## config.mk

```make
export PLATFORM = ihp-sg13g2
export DESIGN_NAME = k2_fetch_unit
export DESIGN_NICKNAME = d
export VERILOG_FILES = /design/src/rtl/k2_pkg.sv /design/src/rtl/k2_pc_reg.sv /design/src/rtl/k2_fetch_unit.sv
export SDC_FILE = /design/constraint.sdc
export NUM_CORES = 1
export LEC_CHECK = 0
export BUFFER_PORTS_ARGS = -buffer_cell sg13g2_buf_2
export CAP_MARGIN = 0
export CORE_AREA = 18 18 81 84
export CTS_CLUSTER_DIAMETER = 120
export DETAILED_ROUTE_END_ITERATION = 7
export DIE_AREA = 0 0 99 102
export PLACE_DENSITY = 0.73
export SETUP_SLACK_MARGIN = 0.15
export SYNTH_ARGS = -nofsm -noshare
export SYNTH_HDL_FRONTEND = slang
export SYNTH_SLANG_ARGS = --single-unit
```

## constraint.sdc

```tcl
create_clock -name clk -period 0.9 [get_ports clk]
set_input_delay 0.09 -clock clk [delete_from_list [all_inputs] [get_ports clk]]
set_output_delay 0.09 -clock clk [all_outputs]
set_load 0.02 [all_outputs]
```

## src/rtl/k2_pkg.sv

```systemverilog
// Shared types and constants for the k2 8-bit core front end.
package k2_pkg;

    localparam int ADDR_W = 4;
    localparam int INST_W = 8;

    typedef logic [ADDR_W-1:0] addr_t;
    typedef logic [INST_W-1:0] inst_t;

    typedef enum logic [1:0] {
        RUN    = 2'd0,
        DRAIN  = 2'd1,
        HALTED = 2'd2
    } fetch_state_t;

    localparam inst_t IDLE_INST = 8'b0011_0000;

endpackage

```

## src/rtl/k2_pc_reg.sv

```systemverilog
// Program counter with synchronous reset, redirect load and wrapping increment.
module k2_pc_reg
    import k2_pkg::*;
#(
    parameter int ADDR_W_P = ADDR_W
) (
    input  logic                clk,
    input  logic                reset,
    input  logic                load_i,
    input  logic [ADDR_W_P-1:0] target_i,
    input  logic                inc_i,
    output logic [ADDR_W_P-1:0] pc_o
);

    logic [ADDR_W_P-1:0] pc_q;
    logic [ADDR_W_P-1:0] pc_d;

    // Load beats increment; the add wraps naturally at the register width.
    always_comb begin
        pc_d = pc_q;
        if (load_i) begin
            pc_d = target_i;
        end else if (inc_i) begin
            pc_d = pc_q + 1'b1;
        end
    end

    always_ff @(posedge clk) begin
        if (reset) begin
            pc_q <= '0;
        end else begin
            pc_q <= pc_d;
        end
    end

    assign pc_o = pc_q;

endmodule

```

## src/rtl/k2_fetch_unit.sv

```systemverilog
// Fetch stage: drives imem from the pc and buffers one instruction for the decoder.
module k2_fetch_unit
    import k2_pkg::*;
#(
    parameter int ADDR_W_P = ADDR_W,
    parameter int INST_W_P = INST_W
) (
    input  logic                clk,
    input  logic                reset,
    output logic [ADDR_W_P-1:0] imem_addr,
    input  logic [INST_W_P-1:0] imem_inst,
    input  logic                redirect_valid,
    input  logic [ADDR_W_P-1:0] redirect_target,
    input  logic                halt_req,
    output logic                out_valid,
    input  logic                out_ready,
    output logic [INST_W_P-1:0] out_inst,
    output logic [ADDR_W_P-1:0] out_pc,
    output logic                halted
);

    fetch_state_t        state_q, state_d;
    logic                valid_q, valid_d;
    logic [INST_W_P-1:0] inst_q, inst_d;
    logic [ADDR_W_P-1:0] opc_q, opc_d;
    logic [ADDR_W_P-1:0] pc;
    logic                pcLoad;
    logic                pcInc;
    logic                bufFree;

    k2_pc_reg #(.ADDR_W_P(ADDR_W_P)) u_pc (
        .clk      (clk),
        .reset    (reset),
        .load_i   (pcLoad),
        .target_i (redirect_target),
        .inc_i    (pcInc),
        .pc_o     (pc)
    );

    // A transfer happening this cycle frees the buffer for a same-cycle refill.
    assign bufFree = !valid_q || out_ready;

    always_comb begin
        state_d = state_q;
        valid_d = valid_q;
        inst_d  = inst_q;
        opc_d   = opc_q;
        pcLoad  = 1'b0;
        pcInc   = 1'b0;
        unique case (state_q)
            RUN: begin
                if (redirect_valid) begin
                    pcLoad  = 1'b1;
                    valid_d = 1'b0;
                end else if (halt_req) begin
                    if (bufFree) begin
                        valid_d = 1'b0;
                        state_d = HALTED;
                    end else begin
                        state_d = DRAIN;
                    end
                end else if (bufFree) begin
                    inst_d  = imem_inst;
                    opc_d   = pc;
                    valid_d = 1'b1;
                    pcInc   = 1'b1;
                end
            end
            DRAIN: begin
                if (redirect_valid) begin
                    pcLoad  = 1'b1;
                    valid_d = 1'b0;
                    state_d = RUN;
                end else if (out_ready) begin
                    valid_d = 1'b0;
                    state_d = HALTED;
                end
            end
            HALTED: begin
                valid_d = 1'b0;
                if (redirect_valid) begin
                    pcLoad  = 1'b1;
                    state_d = RUN;
                end
            end
            default: begin
                valid_d = 1'b0;
                state_d = RUN;
            end
        endcase
    end

    always_ff @(posedge clk) begin
        if (reset) begin
            state_q <= RUN;
            valid_q <= 1'b0;
            inst_q  <= '0;
            opc_q   <= '0;
        end else begin
            state_q <= state_d;
            valid_q <= valid_d;
            inst_q  <= inst_d;
            opc_q   <= opc_d;
        end
    end

    assign imem_addr = pc;
    assign out_valid = valid_q;
    assign out_inst  = inst_q;
    assign out_pc    = opc_q;
    assign halted    = (state_q == HALTED);

endmodule
```

## ihp-sg13g2_excerpts/config.mk

```make
# From ihp-sg13g2/config.mk (excerpt)
# The design's config.mk overrides what is set with ?=.
export DONT_USE_CELLS += \
sg13g2_lgcp_1 \
sg13g2_sighold \
sg13g2_slgcp_1 \
sg13g2_dfrbp_2
export IO_PLACER_V ?= Metal2
export IO_PLACER_H ?= Metal3
export MIN_ROUTING_LAYER    ?= Metal2
export MAX_ROUTING_LAYER    ?= Metal5
```

## ihp-sg13g2_excerpts/tech.lef

```lef
# From ihp-sg13g2/lef/sg13g2_tech.lef (excerpt)
LAYER Metal1
  TYPE ROUTING ;
  DIRECTION HORIZONTAL ;
  PITCH 0.42 ;
  WIDTH 0.16 ;
END Metal1
LAYER Metal2
  TYPE ROUTING ;
  DIRECTION VERTICAL ;
  PITCH 0.48 ;
  WIDTH 0.20 ;
END Metal2
LAYER Metal3
  TYPE ROUTING ;
  DIRECTION HORIZONTAL ;
  PITCH 0.42 ;
  WIDTH 0.20 ;
END Metal3
LAYER Metal4
  TYPE ROUTING ;
  DIRECTION VERTICAL ;
  PITCH 0.48 ;
  WIDTH 0.20 ;
END Metal4
LAYER Metal5
  TYPE ROUTING ;
  DIRECTION HORIZONTAL ;
  PITCH 0.42 ;
  WIDTH 0.20 ;
END Metal5
# From ihp-sg13g2/lef/sg13g2_stdcell.lef (excerpt)
SITE CoreSite
  CLASS CORE ;
  SIZE 0.48 BY 3.78 ;
END CoreSite
```

## ihp-sg13g2_excerpts/setRC.tcl

```tcl
# From ihp-sg13g2/setRC.tcl (excerpt)
# kohm/um and pF/um, for estimates until the routed wires are extracted.
set_layer_rc -layer Metal2 -resistance 2.53519E-03 -capacitance 1.69121E-04
set_layer_rc -layer Metal3 -resistance 1.54329E-03 -capacitance 1.82832E-04
set_layer_rc -layer Metal4 -resistance 6.31424E-04 -capacitance 1.66454E-04
set_layer_rc -layer Metal5 -resistance 6.84051E-04 -capacitance 8.57431E-05
set_wire_rc -signal -resistance 2.07259E-03 -capacitance 1.73072E-04
set_wire_rc -clock -resistance 2.48603E-03 -capacitance 1.44812E-04
```

## ihp-sg13g2_excerpts/cells.lib

```liberty
/* Excerpt of the cell library that the flow read, with its values unchanged. It holds, for a
   selection of cell families, the type with the most total area after synthesis. Some cells of the
   worst setup path after synthesis are included. Delay tables are given for some arcs of that path,
   cut to the rows and columns near its slews and loads. The other tables are samples, cut to their
   first index points. Everything else is left out. */
/* ihp-sg13g2/lib/sg13g2_stdcell_typ_1p20V_25C.lib */
library (sg13g2_stdcell_typ_1p20V_25C) {
  delay_model : table_lookup;
  capacitive_load_unit (1,pf);
  leakage_power_unit : "1pW";
  time_unit : "1ns";
  voltage_unit : "1V";
  nom_temperature : 25;
  nom_voltage : 1.2;
  operating_conditions (sg13g2_stdcell_typ_1p20V_25C) {
    process : 1;
    temperature : 25;
    voltage : 1.2;
  }
  lu_table_template (TIMING_DELAY_7x7ds1) {
    variable_1 : input_net_transition;
    variable_2 : total_output_net_capacitance;
  }
  power_lut_template (passive_POWER_7x1ds1) {
    variable_1 : input_transition_time;
  }
  cell (sg13g2_a21oi_1) {
    area : 9.072;
    cell_leakage_power : 114.477;
    pin (Y) {
      direction : "output";
      function : "!((A1*A2)+B1)";
      timing () {
        related_pin : "A1";
        timing_sense : negative_unate;
        timing_type : combinational;
        cell_rise (TIMING_DELAY_7x7ds1) {
          index_1 ("0.0186, 0.0966, 0.174");
          index_2 ("0.001, 0.0234");
          values ( \
            "0.0469102, 0.178703", \
            "0.0726478, 0.211162", \
            "0.0867366, 0.238452" \
          );
        }
      }
    }
    pin (A1) {
      direction : "input";
      capacitance : 0.00301392;
    }
    pin (A2) {
      direction : "input";
      capacitance : 0.00304949;
    }
    pin (B1) {
      direction : "input";
      capacitance : 0.00287829;
    }
  }
  cell (sg13g2_and2_1) {
    area : 9.072;
    pin (X) {
      direction : "output";
      function : "(A*B)";
      timing () {
        related_pin : "B";
        timing_sense : positive_unate;
        timing_type : combinational;
        cell_rise (TIMING_DELAY_7x7ds1) {
          index_1 ("0.174, 0.3294");
          index_2 ("0.001, 0.0234");
          values ( \
            "0.12286, 0.19369", \
            "0.153264, 0.226618" \
          );
        }
      }
    }
    pin (A) {
      direction : "input";
      capacitance : 0.00254256;
    }
    pin (B) {
      direction : "input";
      capacitance : 0.00253612;
    }
  }
  cell (sg13g2_buf_4) {
    area : 14.5152;
    pin (X) {
      direction : "output";
      function : "A";
      timing () {
        related_pin : "A";
        timing_sense : positive_unate;
        timing_type : combinational;
        cell_fall (TIMING_DELAY_7x7ds1) {
          index_1 ("0.0186, 0.0966, 0.174");
          index_2 ("0.001, 0.0936");
          values ( \
            "0.0624446, 0.126646", \
            "0.0998451, 0.165055", \
            "0.124525, 0.191821" \
          );
        }
      }
    }
    pin (A) {
      direction : "input";
      capacitance : 0.00370215;
    }
  }
  cell (sg13g2_dfrbpq_1) {
    area : 48.9888;
    cell_leakage_power : 510.516;
    pin (Q) {
      direction : "output";
      function : "IQ";
      timing () {
        related_pin : "CLK";
        timing_sense : non_unate;
        timing_type : rising_edge;
        cell_fall (TIMING_DELAY_7x7ds1) {
          index_1 ("0.0186, 0.0966");
          index_2 ("0.001, 0.0234");
          values ( \
            "0.154285, 0.209118", \
            "0.191894, 0.246853" \
          );
        }
      }
    }
    pin (CLK) {
      direction : "input";
      capacitance : 0.00276968;
      internal_power () {
        rise_power (passive_POWER_7x1ds1) {
          index_1 ("0.0186, 0.0966, 0.174");
          values ( \
            "0.0110468, 0.0106605, 0.0106869" \
          );
        }
      }
    }
    pin (D) {
      direction : "input";
      capacitance : 0.00141962;
    }
    pin (RESET_B) {
      direction : "input";
      capacitance : 0.00508666;
    }
    ff (IQ,IQN) {
      clear : "RESET_B'";
      clocked_on : "CLK";
      next_state : "D";
    }
  }
  cell (sg13g2_nand2_1) {
    area : 7.2576;
    cell_leakage_power : 81.2456;
    pin (Y) {
      direction : "output";
      function : "!(A*B)";
      timing () {
        related_pin : "B";
        timing_sense : negative_unate;
        timing_type : combinational;
        cell_fall (TIMING_DELAY_7x7ds1) {
          index_1 ("0.0186, 0.0966, 0.174");
          index_2 ("0.001, 0.0234, 0.039");
          values ( \
            "0.0350609, 0.128175, 0.191859", \
            "0.0596944, 0.16506, 0.229528", \
            "0.0739712, 0.196359, 0.264002" \
          );
        }
      }
    }
    pin (A) {
      direction : "input";
      capacitance : 0.00288593;
    }
    pin (B) {
      direction : "input";
      capacitance : 0.00297812;
    }
  }
  cell (sg13g2_nor4_2) {
    area : 21.7728;
    pin (Y) {
      direction : "output";
      function : "!(A+B+C+D)";
      timing () {
        related_pin : "A";
        timing_sense : negative_unate;
        timing_type : combinational;
        cell_rise (TIMING_DELAY_7x7ds1) {
          index_1 ("0.0186, 0.0966");
          index_2 ("0.001, 0.0468, 0.078");
          values ( \
            "0.111204, 0.386114, 0.570494", \
            "0.13666, 0.41212, 0.597162" \
          );
        }
      }
    }
    pin (A) {
      direction : "input";
      capacitance : 0.00575888;
    }
    pin (B) {
      direction : "input";
      capacitance : 0.00571716;
    }
    pin (C) {
      direction : "input";
      capacitance : 0.00567206;
    }
    pin (D) {
      direction : "input";
      capacitance : 0.00553397;
    }
  }
}
```

# Yosys cells after proc, flatten, opt, wreduce, memory -nomap -nowiden

Cells that the tools add are included.

Bitwise logic cells: 2
Reduce and logical (&&, ||, !) cells: 8
Add/sub/neg operators: 1
Equality and inequality tests: 7
Mux-type cells: 22

Operators by type and width:

| cell                | number |
|---|---|
| $mux 1              | 12 |
| $mux 2              | 6 |
| $mux 4              | 2 |
| $reduce_and 4->1    | 2 |
| $ne 2x2->1 const B  | 3 |
| $ne 3x3->1 const B  | 2 |
| $pmux 2 s3          | 1 |
| $add 4x1->4 const B | 1 |
| $reduce_or 3->1     | 1 |
| $eq 2x1->1 const B  | 1 |
| $eq 2x2->1 const B  | 1 |
| $logic_not 2->1     | 1 |
| $not 1->1           | 2 |
| $pmux 1 s2          | 1 |
| $reduce_and 2->1    | 1 |
| $reduce_bool 2->1   | 1 |
| $logic_not 1->1     | 1 |
| $logic_or 1x1->1    | 1 |

Output and inout bits: 18
Flip-flop bits (word level): 19
Word-level logic and storage cells: 45
Input bits: 17

# Logic depth before layout (Yosys ltp)

Depth after elaboration: 8
Depth in mapped cells: 7
Gate-level depth less buffers: 4

# Modules after synthesis

Synthesis repeated with hierarchy kept, for this count alone.

Cells, all modules: 100
Area, all modules: 1841.6 um^2

Modules (own cells, without submodules):

| module        | area an instance (um^2) | cells each | instances | sequential area each (um^2) |
|---|---|---|---|---|
| k2_fetch_unit | 1464.2                  | 77         | 1         | 734.8 |
| k2_pc_reg     | 377.4                   | 23         | 1         | 196.0 |

# Worst setup path after synthesis

Ideal clock, no wire load.

Path type: reg2reg
From: reg state_q[1]
To: reg opc_q[1] (netlist: out_pc[1])
Data arrival time: 0.846 ns
Setup slack: -0.073 ns
Buffers on the path: 3
Stages on the path, launching flop included: 8
Setup time: 0.126 ns
Required time: 0.774 ns
Clock period less this slack: 0.973 ns
Cells stage by stage: dfrbpq_1 -> buf_4 -> nor4_2 -> and2_1 -> buf_2 -> buf_8 -> nand2_1 -> a21oi_1

Cells in the longest elaborated chain, start to end: 2

Ends and longest elaborated chain:

| element                    | RTL line             | text |
|---|---|---|
| from (decl)                | k2_fetch_unit.sv:22  | `fetch_state_t state_q, state_d;` |
| from (signal assigned)     | k2_fetch_unit.sv:100 | `state_q <= state_d;` |
| $logic_not 2->1            | k2_fetch_unit.sv:50  | `unique case (state_q)` |
| $reduce_and 4->1 (no line) | -                    |  |
| to (signal assigned)       | k2_fetch_unit.sv:103 | `opc_q <= opc_d;` |
| to (decl)                  | k2_fetch_unit.sv:25  | `logic [ADDR_W_P-1:0] opc_q, opc_d;` |

Every way passes these cells.
A chain may end at the register's enable or synchronous reset.

# Worst setup path after layout

From: reg state_q[0]
To: reg inst_q[2] (netlist: out_inst[2])

Cells in the longest elaborated chain, start to end: 2

Ends and longest elaborated chain:

| element                    | RTL line             | text |
|---|---|---|
| $logic_not 2->1            | k2_fetch_unit.sv:50  |  |
| $reduce_and 4->1 (no line) | -                    |  |
| to (signal assigned)       | k2_fetch_unit.sv:102 | `inst_q <= inst_d;` |
| to (decl)                  | k2_fetch_unit.sv:24  | `logic [INST_W_P-1:0] inst_q, inst_d;` |

Every way passes these cells.

# Use of the excerpt's cells after synthesis

Instances and area:

| library cell                  | number | area (um^2) |
|---|---|---|
| dfrbpq_1                      | 19     | 930.8 |
| nand2_1                       | 27     | 196.0 |
| a21oi_1                       | 14     | 127.0 |
| nor4_2                        | 1      | 21.8 |
| and2_1                        | 2      | 18.1 |
| buf_4                         | 1      | 14.5 |
| types not in the excerpt (19) | 42     | 413.6 |
| all cells                     | 106    | 1721.8 |

# Cell delays on the worst setup path before layout

Ideal clock, no wire load.

Path type: reg2reg
Launch clock arrival: 0.0000 ns

Arc by arc:

| library cell | arc      | transitions  | input transition (ns) | fanout | load capacitance (pF) | arc delay (ns) |
|---|---|---|---|---|---|---|
| dfrbpq_1     | CLK to Q | rise to fall | 0.0000                | 1      | 0.0036                | 0.1515 |
| buf_4        | A to X   | fall to fall | 0.0218                | 9      | 0.0280                | 0.0827 |
| nor4_2       | A to Y   | fall to rise | 0.0361                | 4      | 0.0147                | 0.1992 |
| and2_1       | B to X   | rise to rise | 0.1848                | 1      | 0.0027                | 0.1302 |
| buf_2        | A to X   | rise to rise | 0.0294                | 5      | 0.0204                | 0.0910 |
| buf_8        | A to X   | rise to rise | 0.0530                | 10     | 0.0308                | 0.0843 |
| nand2_1      | B to Y   | rise to fall | 0.0302                | 1      | 0.0030                | 0.0474 |
| a21oi_1      | A1 to Y  | fall to rise | 0.0512                | 1      | 0.0014                | 0.0601 |

Data arrival time: 0.8464 ns
Required time: 0.7739 ns
Setup slack: -0.0725 ns

==> impl_metrics.json <==
{
  "status": "complete, but fails checks",
  "violations": "negative setup slack",
  "finalClockSkew_ps": 8.03,
  "power.share.sequential_pct": 67.6,
  "dpl-instance-area_sq_um": 2260,
  "clk_pin_slew_ps": 60,
  "critPathCaptureType": "flop",
  "grt_first_pass_wirelength_um": 5910,
  "grt_pass1_vias": 970,
  "tightest_slew_ps": 217,
  "synth_cells": 106,
  "whs_ps": 68.1,
  "p_leak_uw": 0.108,
  "post-dp-hpwl_um": 2990,
  "fillCellCount": 228,
  "setup_viol": 15,
  "critPathLaunch": "state_q[0]$_SDFFE_PP0P_",
  "routedWlPerCell_um": 20.1,
  "start_util_pct": 42.9,
  "ys_ff_latch": 19,
  "grt-ovfl-total": 0,
  "numCtsBuffers": 5,
  "peakVddDrop_mv": 4.36,
  "rsz0062_at_grt": "yes",
  "portBuffers": 34,
  "cap_violations": 0,
  "synth-simple-area-share_pct": 25.8,
  "r2r-start": "state_q[0]$_SDFFE_PP0P_",
  "coreArea_sq_um": 4010,
  "period_needed_ps": 941,
  "cts_buffer_depth": 2,
  "power_frac_clock_pct": 18.0,
  "grtUsagemetal4_pct": 0,
  "p_comb_share_pct": 14.5,
  "grt_max_degree": 9,
  "internal_power_uw": 1450,
  "yosys_warnings": 1,
  "drive_gt1_share_pct": 41.1,
  "synthMuxAreaShare_pct": 1.05,
  "num_vias": 893,
  "fin_tns_setup_ps": -372,
  "path_class": "flop to flop",
  "synth_seq_area_share_pct": 54.1,
  "required_ps": 960,
  "antenna_found_initial": 0,
  "power.share.switching_pct": 19.1,
  "synth_comb_area_leader": "simple AND/OR/NAND/NOR gates",
  "ant_nets": 0,
  "maxSlewHeadroom_pct": 91.3,
  "worstHoldStart": "imem_inst[0]",
  "dp_slack_ps": -58.6,
  "clk_latency_ps": 190,
  "power_density_nw_per_um2": 727,
  "fp.dieW_um": 99,
  "finalCritPeriodShare_pct": 105,
  "fmax_mhz": 1060,
  "design_area_sq_um": 2470,
  "root_buffer": "buf_2",
  "regArea_sq_um": 938,
  "route.metal3.wl_um": 1740,
  "std_cell_rows": 17,
  "postCtsHoldBufs": 0,
  "cts-htree-levels": 2,
  "cp_data_arrival_time_ps": 1000,
  "routed_wl_um": 3610,
  "avgSynthCellArea_sq_um": 16.2,
  "min_path_type": "input pin to flop",
  "wl_metal2_um": 1820,
  "syn_area_sq_um": 1720,
  "n_tap_cell": 0,
  "finalHoldViolCount": 0,
  "clock_sinks": 19,
  "netlist-cell-type-count": 25,
  "synth_xor_area_share_pct": 0.843,
  "worstPathMaxFanout": 7,
  "drtPass1Iterations": 4,
  "via_per_inst": 4.96,
  "drv_slew": 0,
  "grt_use_metal2_pct": 13.0,
  "nets": 196,
  "area_growth_pct": 43.6,
  "multi_input_area_sq_um": 784,
  "r2r_setup_slack_ps": -40,
  "metal4_length_um": 55,
  "worst_slack_ps": -40.9,
  "power.net_switching_uw": 343,
  "die_area_sq_um": 10100,
  "fanout_violations": 0,
  "cts_tree": "built",
  "fin_util_pct": 61.7,
  "post-route-drc-count": 0,
  "place_congestion": 0.514,
  "synth_compound_area_share_pct": 12.9,
  "pin_count": 35,
  "busiest_layer": "Metal2",
  "crit_path_start_kind": "flop",
  "dr.first_iter.drc_count": 61,
  "grt_use_metal3_pct": 8.99,
  "grt.total_usage_pct": 5.41,
  "diodes": 0,
  "die_h_um": 102
}
-- per-stage QoR --
stage,cells,power (uW)
floorplan,124,1370
global placement,170,1450
detailed placement,170,1450
CTS,180,1800
global route,180,1880
finish,180,1800
-- worst max-delay path, cell delays in order, from the launching register on --
cell and delay, ps:
dfrbpq_2 200, nor4_2 200, and2_2 200, buf_8 100
nand2_2 50, a21oi_2 70
-- layer usage --
layer   share of wire (%)  vias up
Metal2                 50      380
Metal5                  0        -
Metal1                  -      502
Metal4                1.5        0
Metal3                 48       11
-- final timing paths --
check / end / depth (start not counted)
worst max-delay path: out_inst[2]$_SDFFE_PP0P_ / 5
worst min-delay path: out_inst[0]$_SDFFE_PP0P_ / 3
worst min register to register: out_pc[2]$_SDFFE_PP0P_ / 2
worst max register to register: out_inst[2]$_SDFFE_PP0P_ / 5
-- what timing repair did --
action | CTS | global route
pin swaps | 12 | 3
setup endpoints to repair | 20 | 21
setup buffers | 2 | 0
resized for setup | 20 | 9
-- sequential cells by signal, summed over array words and instances (netlist names) --
signal     count
state_q        2
out_inst       8
out_pc         4
u_pc.pc_o      4
out_valid      1
-- synth_stat cells --
cell type / instances / area share, %
nand2_1: 27 / 11
a221oi_1: 2 / 1.7
xor2_1: 1 / 0.84
buf_8: 1 / 1.4
buf_1: 1 / 0.42
nor2_1: 4 / 1.7
a21oi_1: 14 / 7.4
nand4_1: 2 / 1.3
tiehi: 1 / 0.42
nor4_1: 2 / 1.3
nand3_1: 3 / 1.6
buf_2: 2 / 1.1
mux2_1: 1 / 1.1
a22oi_1: 1 / 0.63
and2_1: 2 / 1.1
or2_1: 1 / 0.53
inv_1: 4 / 1.3
dfrbpq_1: 19 / 54
o21ai_1: 6 / 3.2
buf_4: 1 / 0.84
nor4_2: 1 / 1.3
nor3_1: 1 / 0.53
nand2_2: 1 / 0.63
and3_1: 2 / 1.5
nand2b_1: 6 / 3.2
-- cell usage in the layout, fill, tap and decap left out --
cell type	instances
buf_2	43
tiehi	19
nand2_1	17
dfrbpq_1	15
buf_1	12
nand2_2	11
a21oi_2	8
nand2b_1	6
o21ai_1	6
a21oi_1	6
inv_1	5
dfrbpq_2	4
buf_8	4
nor2_1	3
nand3_1	3
and3_1	2
a221oi_1	2
nor4_1	2
nand4_1	2
nor4_2	1
and2_2	1
a22oi_1	1
nor2_2	1
nor3_1	1
mux2_1	1
xor2_1	1
or2_1	1
and2_1	1
buf_4	1
-- power groups by stage --
| stage | combinational [uW] | clock, uW | sequential, uW |
|---|---|---|---|
| after global placement | 218 | 0 | 1230 |
| after detailed placement | 222 | 0 | 1230 |
| after CTS | 255 | 334 | 1210 |
| after floorplan | 114 | 0 | 1250 |
| after global routing | 287 | 377 | 1220 |
| final | 260 | 323 | 1210 |
-- cell families (layout without fill, tap and decap cells) --
family,Yosys count,count (layout)
mux,1,1
xor+xnor,1,1
flops,19,19
buf+inv,9,65
compound gates,23,23
simple gates,52,52
other cells,1,19
-- layout make-up --
type                       instances  area share (%)
clock inverter                     1           0.220
sequential                        19            37.9
multi-input combinational         77            31.7
inverter                           4           0.880
clock buffer                       7            2.42
timing repair buffer              53            21.3
tie                               19            5.58
Note: power is estimated with default switching activity, not from simulation.
